$ cat src/rtl/mine_placer_if.sv
// Bus between the mine placer, the game controller and the mine/adjacency boards.
// master: the placer side; slave: the controller/board side.
interface mine_placer_if #(
    parameter int width  = 8,
    parameter int height = 8
);
    localparam int XW = $clog2(width);
    localparam int YW = $clog2(height);
    localparam int CW = $clog2(width * height + 1);

    logic          start;
    logic [15:0]   seed;
    logic [XW-1:0] safeX;
    logic [YW-1:0] safeY;
    logic [XW-1:0] readX;
    logic [YW-1:0] readY;
    logic          readValue;
    logic [XW-1:0] placeX;
    logic [YW-1:0] placeY;
    logic          placeEn;
    logic          busy;
    logic          done;
    logic [CW-1:0] placedCount;

    modport master (
        input  start, seed, safeX, safeY, readValue,
        output readX, readY, placeX, placeY, placeEn, busy, done, placedCount
    );

    modport slave (
        output start, seed, safeX, safeY, readValue,
        input  readX, readY, placeX, placeY, placeEn, busy, done, placedCount
    );
endinterface

$ cat src/rtl/mine_placer.sv
// Places numMines distinct mines at LFSR-chosen cells, avoiding occupied cells
// and the protected first cell, with one write strobe per mine.
//
// state | meaning
// IDLE  | waiting for start
// GEN   | draw candidate cell from the LFSR
// CHECK | reject out-of-range, protected or already-mined candidate
// PLACE | write strobe to both boards
// DONE  | all mines placed; start re-arms
module mine_placer #(
    parameter int width    = 8,
    parameter int height   = 8,
    parameter int numMines = 10
) (
    input  logic clk,
    input  logic reset,
    mine_placer_if.master bus
);
    localparam int XW = $clog2(width);
    localparam int YW = $clog2(height);
    localparam int CW = $clog2(width * height + 1);
    localparam bit countLegal = (numMines >= 1) && (numMines <= width * height - 1);

    typedef enum logic [2:0] {IDLE, GEN, CHECK, PLACE, DONE} state_t;

    state_t        state;
    logic [15:0]   lfsr;
    logic [15:0]   lfsrNext;
    logic [XW-1:0] candX;
    logic [YW-1:0] candY;
    logic [XW-1:0] safeXq;
    logic [YW-1:0] safeYq;
    logic [CW-1:0] placedCount;
    logic          reject;

    assign lfsrNext = {lfsr[14:0], lfsr[15] ^ lfsr[13] ^ lfsr[12] ^ lfsr[10]};

    // readValue is combinational from the candidate, so it is valid during CHECK
    assign reject = (int'(candX) >= width) || (int'(candY) >= height) ||
                    ((candX == safeXq) && (candY == safeYq)) || bus.readValue;

    always_ff @(posedge clk or posedge reset) begin
        if (reset) begin
            state       <= IDLE;
            lfsr        <= 16'hACE1;
            candX       <= '0;
            candY       <= '0;
            safeXq      <= '0;
            safeYq      <= '0;
            placedCount <= '0;
        end else begin
            case (state)
                IDLE, DONE: begin
                    if (bus.start) begin
                        lfsr        <= (bus.seed == 16'h0000) ? 16'hACE1 : bus.seed;
                        placedCount <= '0;
                        safeXq      <= bus.safeX;
                        safeYq      <= bus.safeY;
                        state       <= countLegal ? GEN : DONE;
                    end
                end
                GEN: begin
                    candX <= lfsr[XW-1:0];
                    candY <= lfsr[XW+YW-1:XW];
                    lfsr  <= lfsrNext;
                    state <= CHECK;
                end
                CHECK: begin
                    state <= reject ? GEN : PLACE;
                end
                PLACE: begin
                    placedCount <= placedCount + 1'b1;
                    state       <= (placedCount + 1'b1 == CW'(numMines)) ? DONE : GEN;
                end
                default: state <= IDLE;
            endcase
        end
    end

    assign bus.readX       = candX;
    assign bus.readY       = candY;
    assign bus.placeX      = candX;
    assign bus.placeY      = candY;
    assign bus.placeEn     = (state == PLACE);
    assign bus.busy        = (state == GEN) || (state == CHECK) || (state == PLACE);
    assign bus.done        = (state == DONE);
    assign bus.placedCount = placedCount;
endmodule

$ cat src/flat_wrapper.sv
// flat-port wrapper written by rule: the top's interface ports become plain ports
module mine_placer_flat 
#(
    parameter int width    = 8,
    parameter int height   = 8,
    parameter int numMines = 10
)
  (clk, reset, bus_start, bus_seed, bus_safeX, bus_safeY, bus_readValue, bus_readX, bus_readY, bus_placeX, bus_placeY, bus_placeEn, bus_busy, bus_done, bus_placedCount);
  mine_placer_if #(.width(width), .height(height)) bus_i ();
  input  logic clk;
  input  logic reset;
  input wire logic [$bits(bus_i.start)-1:0] bus_start;
  input wire logic [$bits(bus_i.seed)-1:0] bus_seed;
  input wire logic [$bits(bus_i.safeX)-1:0] bus_safeX;
  input wire logic [$bits(bus_i.safeY)-1:0] bus_safeY;
  input wire logic [$bits(bus_i.readValue)-1:0] bus_readValue;
  output wire logic [$bits(bus_i.readX)-1:0] bus_readX;
  output wire logic [$bits(bus_i.readY)-1:0] bus_readY;
  output wire logic [$bits(bus_i.placeX)-1:0] bus_placeX;
  output wire logic [$bits(bus_i.placeY)-1:0] bus_placeY;
  output wire logic [$bits(bus_i.placeEn)-1:0] bus_placeEn;
  output wire logic [$bits(bus_i.busy)-1:0] bus_busy;
  output wire logic [$bits(bus_i.done)-1:0] bus_done;
  output wire logic [$bits(bus_i.placedCount)-1:0] bus_placedCount;
  assign bus_i.start = bus_start;
  assign bus_i.seed = bus_seed;
  assign bus_i.safeX = bus_safeX;
  assign bus_i.safeY = bus_safeY;
  assign bus_i.readValue = bus_readValue;
  assign bus_readX = bus_i.readX;
  assign bus_readY = bus_i.readY;
  assign bus_placeX = bus_i.placeX;
  assign bus_placeY = bus_i.placeY;
  assign bus_placeEn = bus_i.placeEn;
  assign bus_busy = bus_i.busy;
  assign bus_done = bus_i.done;
  assign bus_placedCount = bus_i.placedCount;
  mine_placer #(.width(width), .height(height), .numMines(numMines)) u_core (.clk(clk), .reset(reset), .bus(bus_i));
endmodule
$ cat config.mk
export PLATFORM = asap7
export DESIGN_NAME = mine_placer_flat
export DESIGN_NICKNAME = d
export VERILOG_FILES = /design/src/rtl/mine_placer_if.sv /design/src/rtl/mine_placer.sv /design/src/flat_wrapper.sv
export SDC_FILE = /design/constraint.sdc
export NUM_CORES = 1
export LEC_CHECK = 0
export BUFFER_PORTS_ARGS = -buffer_cell BUFx2_ASAP7_75t_R
export CAP_MARGIN = 20
export CORE_MARGIN = 1.2
export CORE_UTILIZATION = 60
export CORNER = TC
export DETAILED_ROUTE_END_ITERATION = 16
export PLACE_DENSITY = 0.87
export RECOVER_POWER = 100
export SETUP_SLACK_MARGIN = 15.0
export SYNTH_ARGS = -nofsm -noshare
export SYNTH_HDL_FRONTEND = slang
export SYNTH_SLANG_ARGS = --single-unit
$ cat constraint.sdc
# times in ps, capacitances in fF
create_clock -name clk -period 590 [get_ports clk]
set_input_delay 147.5 -clock clk [delete_from_list [all_inputs] [get_ports clk]]
set_output_delay 147.5 -clock clk [all_outputs]
set_load 2 [all_outputs]
# == Yosys cells after proc, flatten, opt, wreduce, memory -nomap -nowiden ==
# Index checks and enable logic that the tools add are counted.
# classes
addsub,1
n_eq_ne,8
muxes,9
n_bitwise,3
reduce_logical,12
# ops
op,count
$mux 16,2
$pmux 16 s2,1
$logic_not 16->1,1
$pmux 7 s2,1
$pmux 3 s4,1
$add 7x1->7 const B,1
$eq 7x4->1 const B,1
$mux 7,1
$eq 3x2->1 const B,2
$eq 3x3->1,2
$mux 3,2
$reduce_and 2->1,3
$reduce_bool 2->1,2
$eq 3x1->1 const B,1
$eq 3x3->1 const B,1
$logic_not 3->1,1
$logic_or 1x1->1,3
$xor 1x1->1,3
$mux 2,1
$ne 2x2->1 const B,1
$reduce_or 2->1,1
$logic_and 1x1->1,1
# totals
ff_bits,38
input_bits,26
output_inout_bits,22
wordCells,40

# == Logic depth before layout (Yosys ltp) ==
# Gate-level depths: netlist (run 1).
# logic_depth
ltp_word,5
depth_mapped,7
depth_no_buf,5

# == Worst setup path after synthesis (run 1) ==
# No wires, ideal clock.
# synth_path
path_kind,register -> output
from,register u_core.state[2]
to,output bus_placeEn
arrival_ps,157.0
required_time_ps,442.5
setup_slack_ps,285.6
stages_incl_launch_ff,6
n_path_buf,2
cell_sequence,DFFASRHQNx1 -> BUFx3 -> INVx2 -> OR3x1 -> BUFx3 -> INVx4
# synth_between
elab_chain_cells,1
# synth_rtl
item,line,rtl
start: declaration,mine_placer.sv:26,state_t state;
start signal: assignment,mine_placer.sv:59,state <= countLegal ? GEN : DONE;
start signal: assignment,mine_placer.sv:69,state <= reject ? GEN : PLACE;
start signal: assignment,mine_placer.sv:73,state <= (placedCount + 1'b1 == CW'(numMines)) ? DONE : GEN;
$eq 3x2->1,mine_placer.sv:84,assign bus.placeEn = (state == PLACE);
end: declaration,flat_wrapper.sv:21,output wire logic [$bits(bus_i.placeEn)-1:0] bus_placeEn;
# Every way passes these cells.

# == Worst setup path after layout (run 1) ==
# Ends and elaborated chain as after synthesis.

==> results of run 1 <==
flip-flops by register name (all words and copies together), names as in the netlist:
name	flops
u_core.lfsr	16
u_core.bus.placeX	3
u_core.safeXq	3
u_core.bus.placedCount	7
u_core.safeYq	3
u_core.bus.placeY	3
u_core.state	3
routing by layer:
metal,GRT usage (%),vias up,share of wire [%],routed length (microns)
M7,0,-,0,0
M6,0,0,0,0
M5,3.42,0,5.5,34
M4,3.06,35,12,71
M3,17.3,173,50,305
M2,17.4,1220,33,201
M1,-,843,-,-
through the flow:
step | instance area (sq um) | util [%] | setup slack [ps] | instances | power [mW]
CTS | 37.4 | 74.2 | 168 | 345 | 0.426
finish | 37.3 | 74.0 | 149 | 345 | 0.424
floorplan | 33.1 | - | 284 | 254 | 0.359
global route | 37.3 | 74.0 | 137 | 345 | 0.439
detailed placement | 36.6 | 72.6 | 232 | 337 | 0.379
global placement | 36.6 | 72.6 | 236 | 337 | 0.374
cell usage after synthesis, drive strengths merged:
cell type  number  area, sq um
OR3             5        0.437
AND4            2        0.204
AND2            5        0.437
OR4             6        0.612
XNOR2           3        0.481
XOR2            6        0.962
BUF            17         1.59
AO31            1        0.233
AO211           1        0.233
OAI21           4        0.467
AND5            1        0.117
OA211           3        0.350
OA31            1        0.219
INV            29         1.34
OA21           16         1.63
NAND2          14         1.22
AND3            6        0.525
AO221           6        0.875
TIEHI           1       0.0437
DFFASRHQN      38         14.4
AO21           24         2.11
OAI22           7         1.02
NOR2           14         1.22
AO32            2        0.233
NAND3           1        0.160
OR2             3        0.262
OR5             1        0.117
power breakdown:
part | switching, mW | internal, mW
logic | 0.106 | 0.114
registers | 0.0353 | 0.120
clock network | 0.0264 | 0.0222
worst reg2reg max path, stage delays in order, from the launching register on:
cell,delay [ps]
DFFASRHQNx1,98
INVx1,49
AND3x1,96
AO221x1,56
cells by family after synthesis:
logic type      after synthesis
flops                        38
compound gates               65
other cells                   1
simple gates                 58
xor+xnor                      9
buf+inv                      46
worst paths after layout:
check / start / end
worst max register to register: u_core.state[0]$_DFFE_PP0P_ / u_core.lfsr[14]$_DFFE_PP0P_
max in group asynchronous: reset / u_core.bus.placeY[0]$_DFFE_PP0P_
min in group asynchronous: reset / u_core.bus.placedCount[4]$_DFFE_PP0P_
worst min register to register: u_core.bus.placedCount[6]$_DFFE_PP0P_ / u_core.bus.placedCount[6]$_DFFE_PP0P_
worst min-delay path: u_core.bus.placedCount[6]$_DFFE_PP0P_ / u_core.bus.placedCount[6]$_DFFE_PP0P_
worst max-delay path: u_core.state[2]$_DFFE_PP0P_ / bus_placeEn
final cells by class:
type	instances	area (sq um)	area share, %
clock buffer	7	0.744	1.99
clock inverter	1	0.0875	0.234
inverter	29	1.28	3.44
multi-input combinational	132	14.1	37.9
sequential	38	14.4	38.6
tap	52	1.52	4.06
tie	38	1.66	4.45
timing repair buffer	48	3.50	9.38
placed cells by master (no fill, tap or decap), types with 2 or more instances in the layout:
master | netlist | layout
OR2x2 | 3 | 3
OA211x2 | 3 | 3
OR4x1 | 6 | 6
AND4x1 | 2 | 2
AO221x1 | 6 | 6
OA21x2 | 16 | 16
XNOR2x2 | 3 | 3
AO21x1 | 23 | 24
OR3x1 | 5 | 5
AND2x2 | 5 | 5
OAI21x1 | 4 | 4
TIEHIx1 | 1 | 38
INVx1 | 26 | 28
XOR2x2 | 6 | 6
OAI22x1 | 7 | 7
AO32x1 | 2 | 2
NAND2x1 | 14 | 14
AND3x1 | 6 | 6
NOR2x1 | 14 | 14
BUFx2 | 9 | 53
DFFASRHQNx1 | 38 | 38
==> metrics.yaml, run 1 <==
worst_setup_path_end_kind: "primary output"
fin_setup_tns_ps: 0
path_delay_family: "buffers and inverters"
place_congestion: 0.540
viasPerCell: 6.58
hold_slack_ps: 58.4
wire_per_inst_microns: 1.78
die_area_sq_um: 93.1
synth_comb_area_leader: "compound AO/OA/AOI/OAI gates"
synthXorXnorAreaFrac_pct: 4.58
drt_wl_total_microns: 613
cts_buffer_depth: 2
worst-r2r-setup-slack_ps: 274
cts_root_buf: "BUFx2"
cp_num_buf_inv: 3
ys_seq_area_share_pct: 45.7
drtIter0Drc: 77
num_rows: 26
io-pin-count: 48
cts.clk_slew.worst_paths_ps: 36
drt-pass1-iter-count: 4
p_per_area_nw_per_um2: 11400
min_path_cells: 1
cp_slowest_stage_delay_ps: 93
nets: 318
grt_pass1_wl_microns: 976
fillers: 269
insertion_delay_ps: 55
ys_ff_latch: 38
area_growth_pct: 18.4
cp_max_fo: 8
fin_crit_sh_pct: 74.7
insertedDiodeCount: 0
fin_skew_ps: 4.87
hold_class: "register to register"
period_needed_ps: 441
critPathLaunchType: "register"
grt_overflow_total: 0
post-cts-setup-buffer-count: 0
synth_compound_area_share_pct: 23.4
ys_types: 32
core_sq_um: 50.4
cap_violations: 0
portBuffers: 47
detail-route-antenna-nets: 0
cp_slowest_cell: "DFFASRHQNx1"
yosys.area_share.simple_pct: 16.9
grt_max_degree: 26
finalHoldViolations: 0
avgSynthCellArea_sq_um: 0.145
initial_core_util_pct: 62.5
cts_tree: "done"
yosys_warnings: 1
setup_viol: 0
leakage_nw: 23.4
num_vias: 2271
path_class: "register to primary output"
numCtsBuffers: 5
grt_util_all_layers_pct: 8.45
rsz0062_at_grt: "false"
h-tree-depth: 2
max_freq_ghz: 2.27
grt_pass1_vias: 2133
arrival_ps: 293
status: "complete, no violations"
dpl.hpwl_microns: 470
hold_buffers: 0
synth_cells: 217
cts_sinks: 38
ir_drop_mv: 2.42
tightest_slew_ps: 238
die_h_microns: 9.65
cts.repair.resized: 0
cp.depth: 4
synthAdderAreaFrac_pct: 0
drive_above_1_share_pct: 32.8
crit_required_ps: 443
reg2reg_depth: 3
syn-cell-area_sq_um: 31.5
maxSlewHeadroom_pct: 25.6
maxSlewViolCount: 0
die_w_microns: 9.65
route.detailed.drc: 0
path_cells: "INVx2 -> OR3x1 -> INVx1 -> BUFx2"
Note: power is estimated with default switching activity, not from simulation.
==> inputs of run 2 (changes only) <==
- ABC_AREA: not set -> 1
- CORE_UTILIZATION: 60 -> 56
- PLACE_DENSITY: 0.87 -> 0.82
- clock period: 590 -> 419 ps (I/O delays scaled with it)
==> run 2 against run 1 <==
- setup slack got worse by 82 ps
- largest power group unchanged
- hold slack improved by 3.3 ps
- global-route usage decreased by 1.0 points
- largest cell class unchanged
==> metrics.yaml, run 2 <==
seqPwrFrac_pct: 34.7
maxSlewViolCount: 0
place_congestion: 0.561
cts_buffer_depth: 2
numCtsBuffers: 5
cts.repair.resized: 0
path_cells: "NAND2x2 -> NOR2x1 -> NOR2x2 -> AND2x2 -> AOI21x1"
cts_tree: "done"
tightest_slew_ps: 205
grt_max_degree: 25
ys_ff_latch: 38
route.detailed.drc: 0
stdcell_area_sq_um: 38.1
cts_sinks: 38
grt_pass1_wl_microns: 943
avgSynthCellArea_sq_um: 0.145
p_per_area_nw_per_um2: 14700
reg.largest.list: "u_core.lfsr: 16 flops, u_core.bus.placedCount: 7 flops"
status: "complete, no violations"
portBuffers: 47
synthArstFlopShare_pct: 100
cp_max_fo: 24
pwr-share-clk_pct: 12.6
nets: 327
worst_setup_path_end_kind: "register"
drive_above_1_share_pct: 28.5
reg2reg_to: "u_core.lfsr[6]$_DFFE_PP1P_"
swShare_pct: 40.2
combPwrFrac_pct: 52.7
rsz0062_at_grt: "false"
r2r-start: "u_core.state[0]$_DFFE_PP0P_"
largest_register_ffs: 16
synth_top_area_cell: "DFFASRHQNx1"
fin_skew_ps: 4.67
grt_pass1_vias: 2086
h-tree-depth: 2
min_path_cells: 1
critPathLaunchType: "register"
min_to: "u_core.bus.placedCount[4]$_DFFE_PP0P_"
detail-route-antenna-nets: 0
drt_wl_total_microns: 573
synth_area_leaders: "DFFASRHQNx1, NOR2x1, OAI21x1"
num_vias: 2154
drtIter0Drc: 65
crit_required_ps: 453
wl_m2_microns: 208
maxSlewHeadroom_pct: 35.9
post-cts-setup-buffer-count: 0
worst-r2r-setup-slack_ps: 68
insertion_delay_ps: 53
dpl.hpwl_microns: 460
area_growth_pct: 19.5
cap_violations: 0
m3RoutedLength_microns: 277
synth_common_cells: "DFFASRHQNx1, INVx1, NOR2x1, AO21x1, OAI21x1"
yosys_warnings: 1
hold_buffers: 0
period_needed_ps: 351
wl_m4_microns: 62
arrival_ps: 386
cts_root_buf: "BUFx2"
fin_crit_sh_pct: 83.8
cp_slowest_cell: "NOR2x1"
die_h_microns: 9.95
grt_util_all_layers_pct: 7.42
grt_overflow_total: 0
initial_core_util_pct: 58.3
synth_most_common_cell: "DFFASRHQNx1"
die_area_sq_um: 99.0
hold_class: "register to register"
insertedDiodeCount: 0
power.switching_uw: 225
leakage_nw: 23.9
core_sq_um: 54.7
viasPerCell: 6.05
drt-pass1-iter-count: 2
synth_top_area_share_pct: 45.1
intPower_uw: 336
die_w_microns: 9.95
critPathLaunch: "u_core.state[0]$_DFFE_PP0P_"
post_dp_cell_area_sq_um: 37.6
io-pin-count: 48
reg2reg_depth: 5
final_common_cell: "BUFx2"
ys_types: 30
final_cell_mix: "BUFx2, INVx1, DFFASRHQNx1, TIEHIx1, NOR2x1"
largest-register: "u_core.lfsr"
ys.flop_type: "DFFASRHQNx1"
cp_slowest_stage_delay_ps: 92
ys_seq_area_share_pct: 45.1
syn-cell-area_sq_um: 31.9
setup_viol: 0
cts.clk_slew.worst_paths_ps: 36
fillers: 320
num_rows: 27
ir_drop_mv: 3.02
wire_per_inst_microns: 1.61
max_freq_ghz: 2.85
finalHoldViolations: 0
fin_setup_tns_ps: 0
synth_cells: 220
path_class: "register to register"
hold_start: "u_core.bus.placedCount[4]$_DFFE_PP0P_"
-- run 2: how the worst max path moves through the flow --
| stage | end | cells after the start | slack (ps) |
|---|---|---|---|
| 6_report | u_core.lfsr[6]$_DFFE_PP1P_ | 5 | 68 |
| 5_1_grt | u_core.lfsr[5]$_DFFE_PP1P_ | 5 | 56 |
| 4_1_cts | bus_placeEn | 4 | 76 |
| 3_5_place_dp | u_core.lfsr[5]$_DFFE_PP1P_ | 6 | 87 |
| 3_3_place_gp | u_core.lfsr[5]$_DFFE_PP1P_ | 6 | 94 |
| 2_1_floorplan | u_core.lfsr[0]$_DFFE_PP1P_ | 1 | 155 |
-- run 2: cell type report --
type	instances	area, sq um	share of cell area [%]
tie	38	1.66	4.36
tap	54	1.57	4.13
multi-input combinational	129	14.3	37.4
inverter	40	1.76	4.63
sequential	38	14.4	37.8
clock buffer	8	0.889	2.33
timing repair buffer	49	3.57	9.37
-- run 2: per-stage QoR --
stage	hold WS, ps	worst slack (ps)	power [mW]	cells	util (%)
after floorplan	62.7	155	0.467	257	-
after global placement	65.2	93.8	0.496	348	68.7
after detailed placement	65.6	87.2	0.501	348	68.7
after CTS	63.5	75.6	0.569	356	70.3
after global routing	62.6	56.2	0.583	356	69.7
final	61.7	67.7	0.561	356	69.7
-- run 2: power by group through the flow --
| stage | Sequential (mW) | Combinational [mW] | Clock, mW |
|---|---|---|---|
| 3_3_place_gp | 0.200 | 0.296 | 0 |
| 5_1_grt | 0.198 | 0.311 | 0.0746 |
| 3_5_place_dp | 0.200 | 0.300 | 0 |
| 2_1_floorplan | 0.197 | 0.270 | 0 |
| 4_1_cts | 0.197 | 0.301 | 0.0710 |
| 6_report | 0.195 | 0.296 | 0.0707 |
-- run 2: worst max-delay path: cells and delay by family (launching register included) --
kind	cells	cell delay, ps
AOI/OAI and AO/OA	1	12
and+or+nand+nor	4	234
DFF	1	79
-- run 2: kinds of logic after synthesis --
kind of cell           synth area share, %
AND/OR/NAND/NOR                       21.5
buffers and inverters                 9.32
AO/OA/AOI/OAI                         18.4
flip-flops                            45.1
XOR/XNOR                              5.53
other                                0.137
-- run 2: per-layer routing --
metal  track usage [%]  up-vias  part of all wire, %
M1                   -      820                    -
M2                16.1     1175                   36
M3                14.9      130                   48
M4                3.04       29                   11
M5                2.09        0                  4.2
M6                   0        0                    0
M7                   0        -                    0
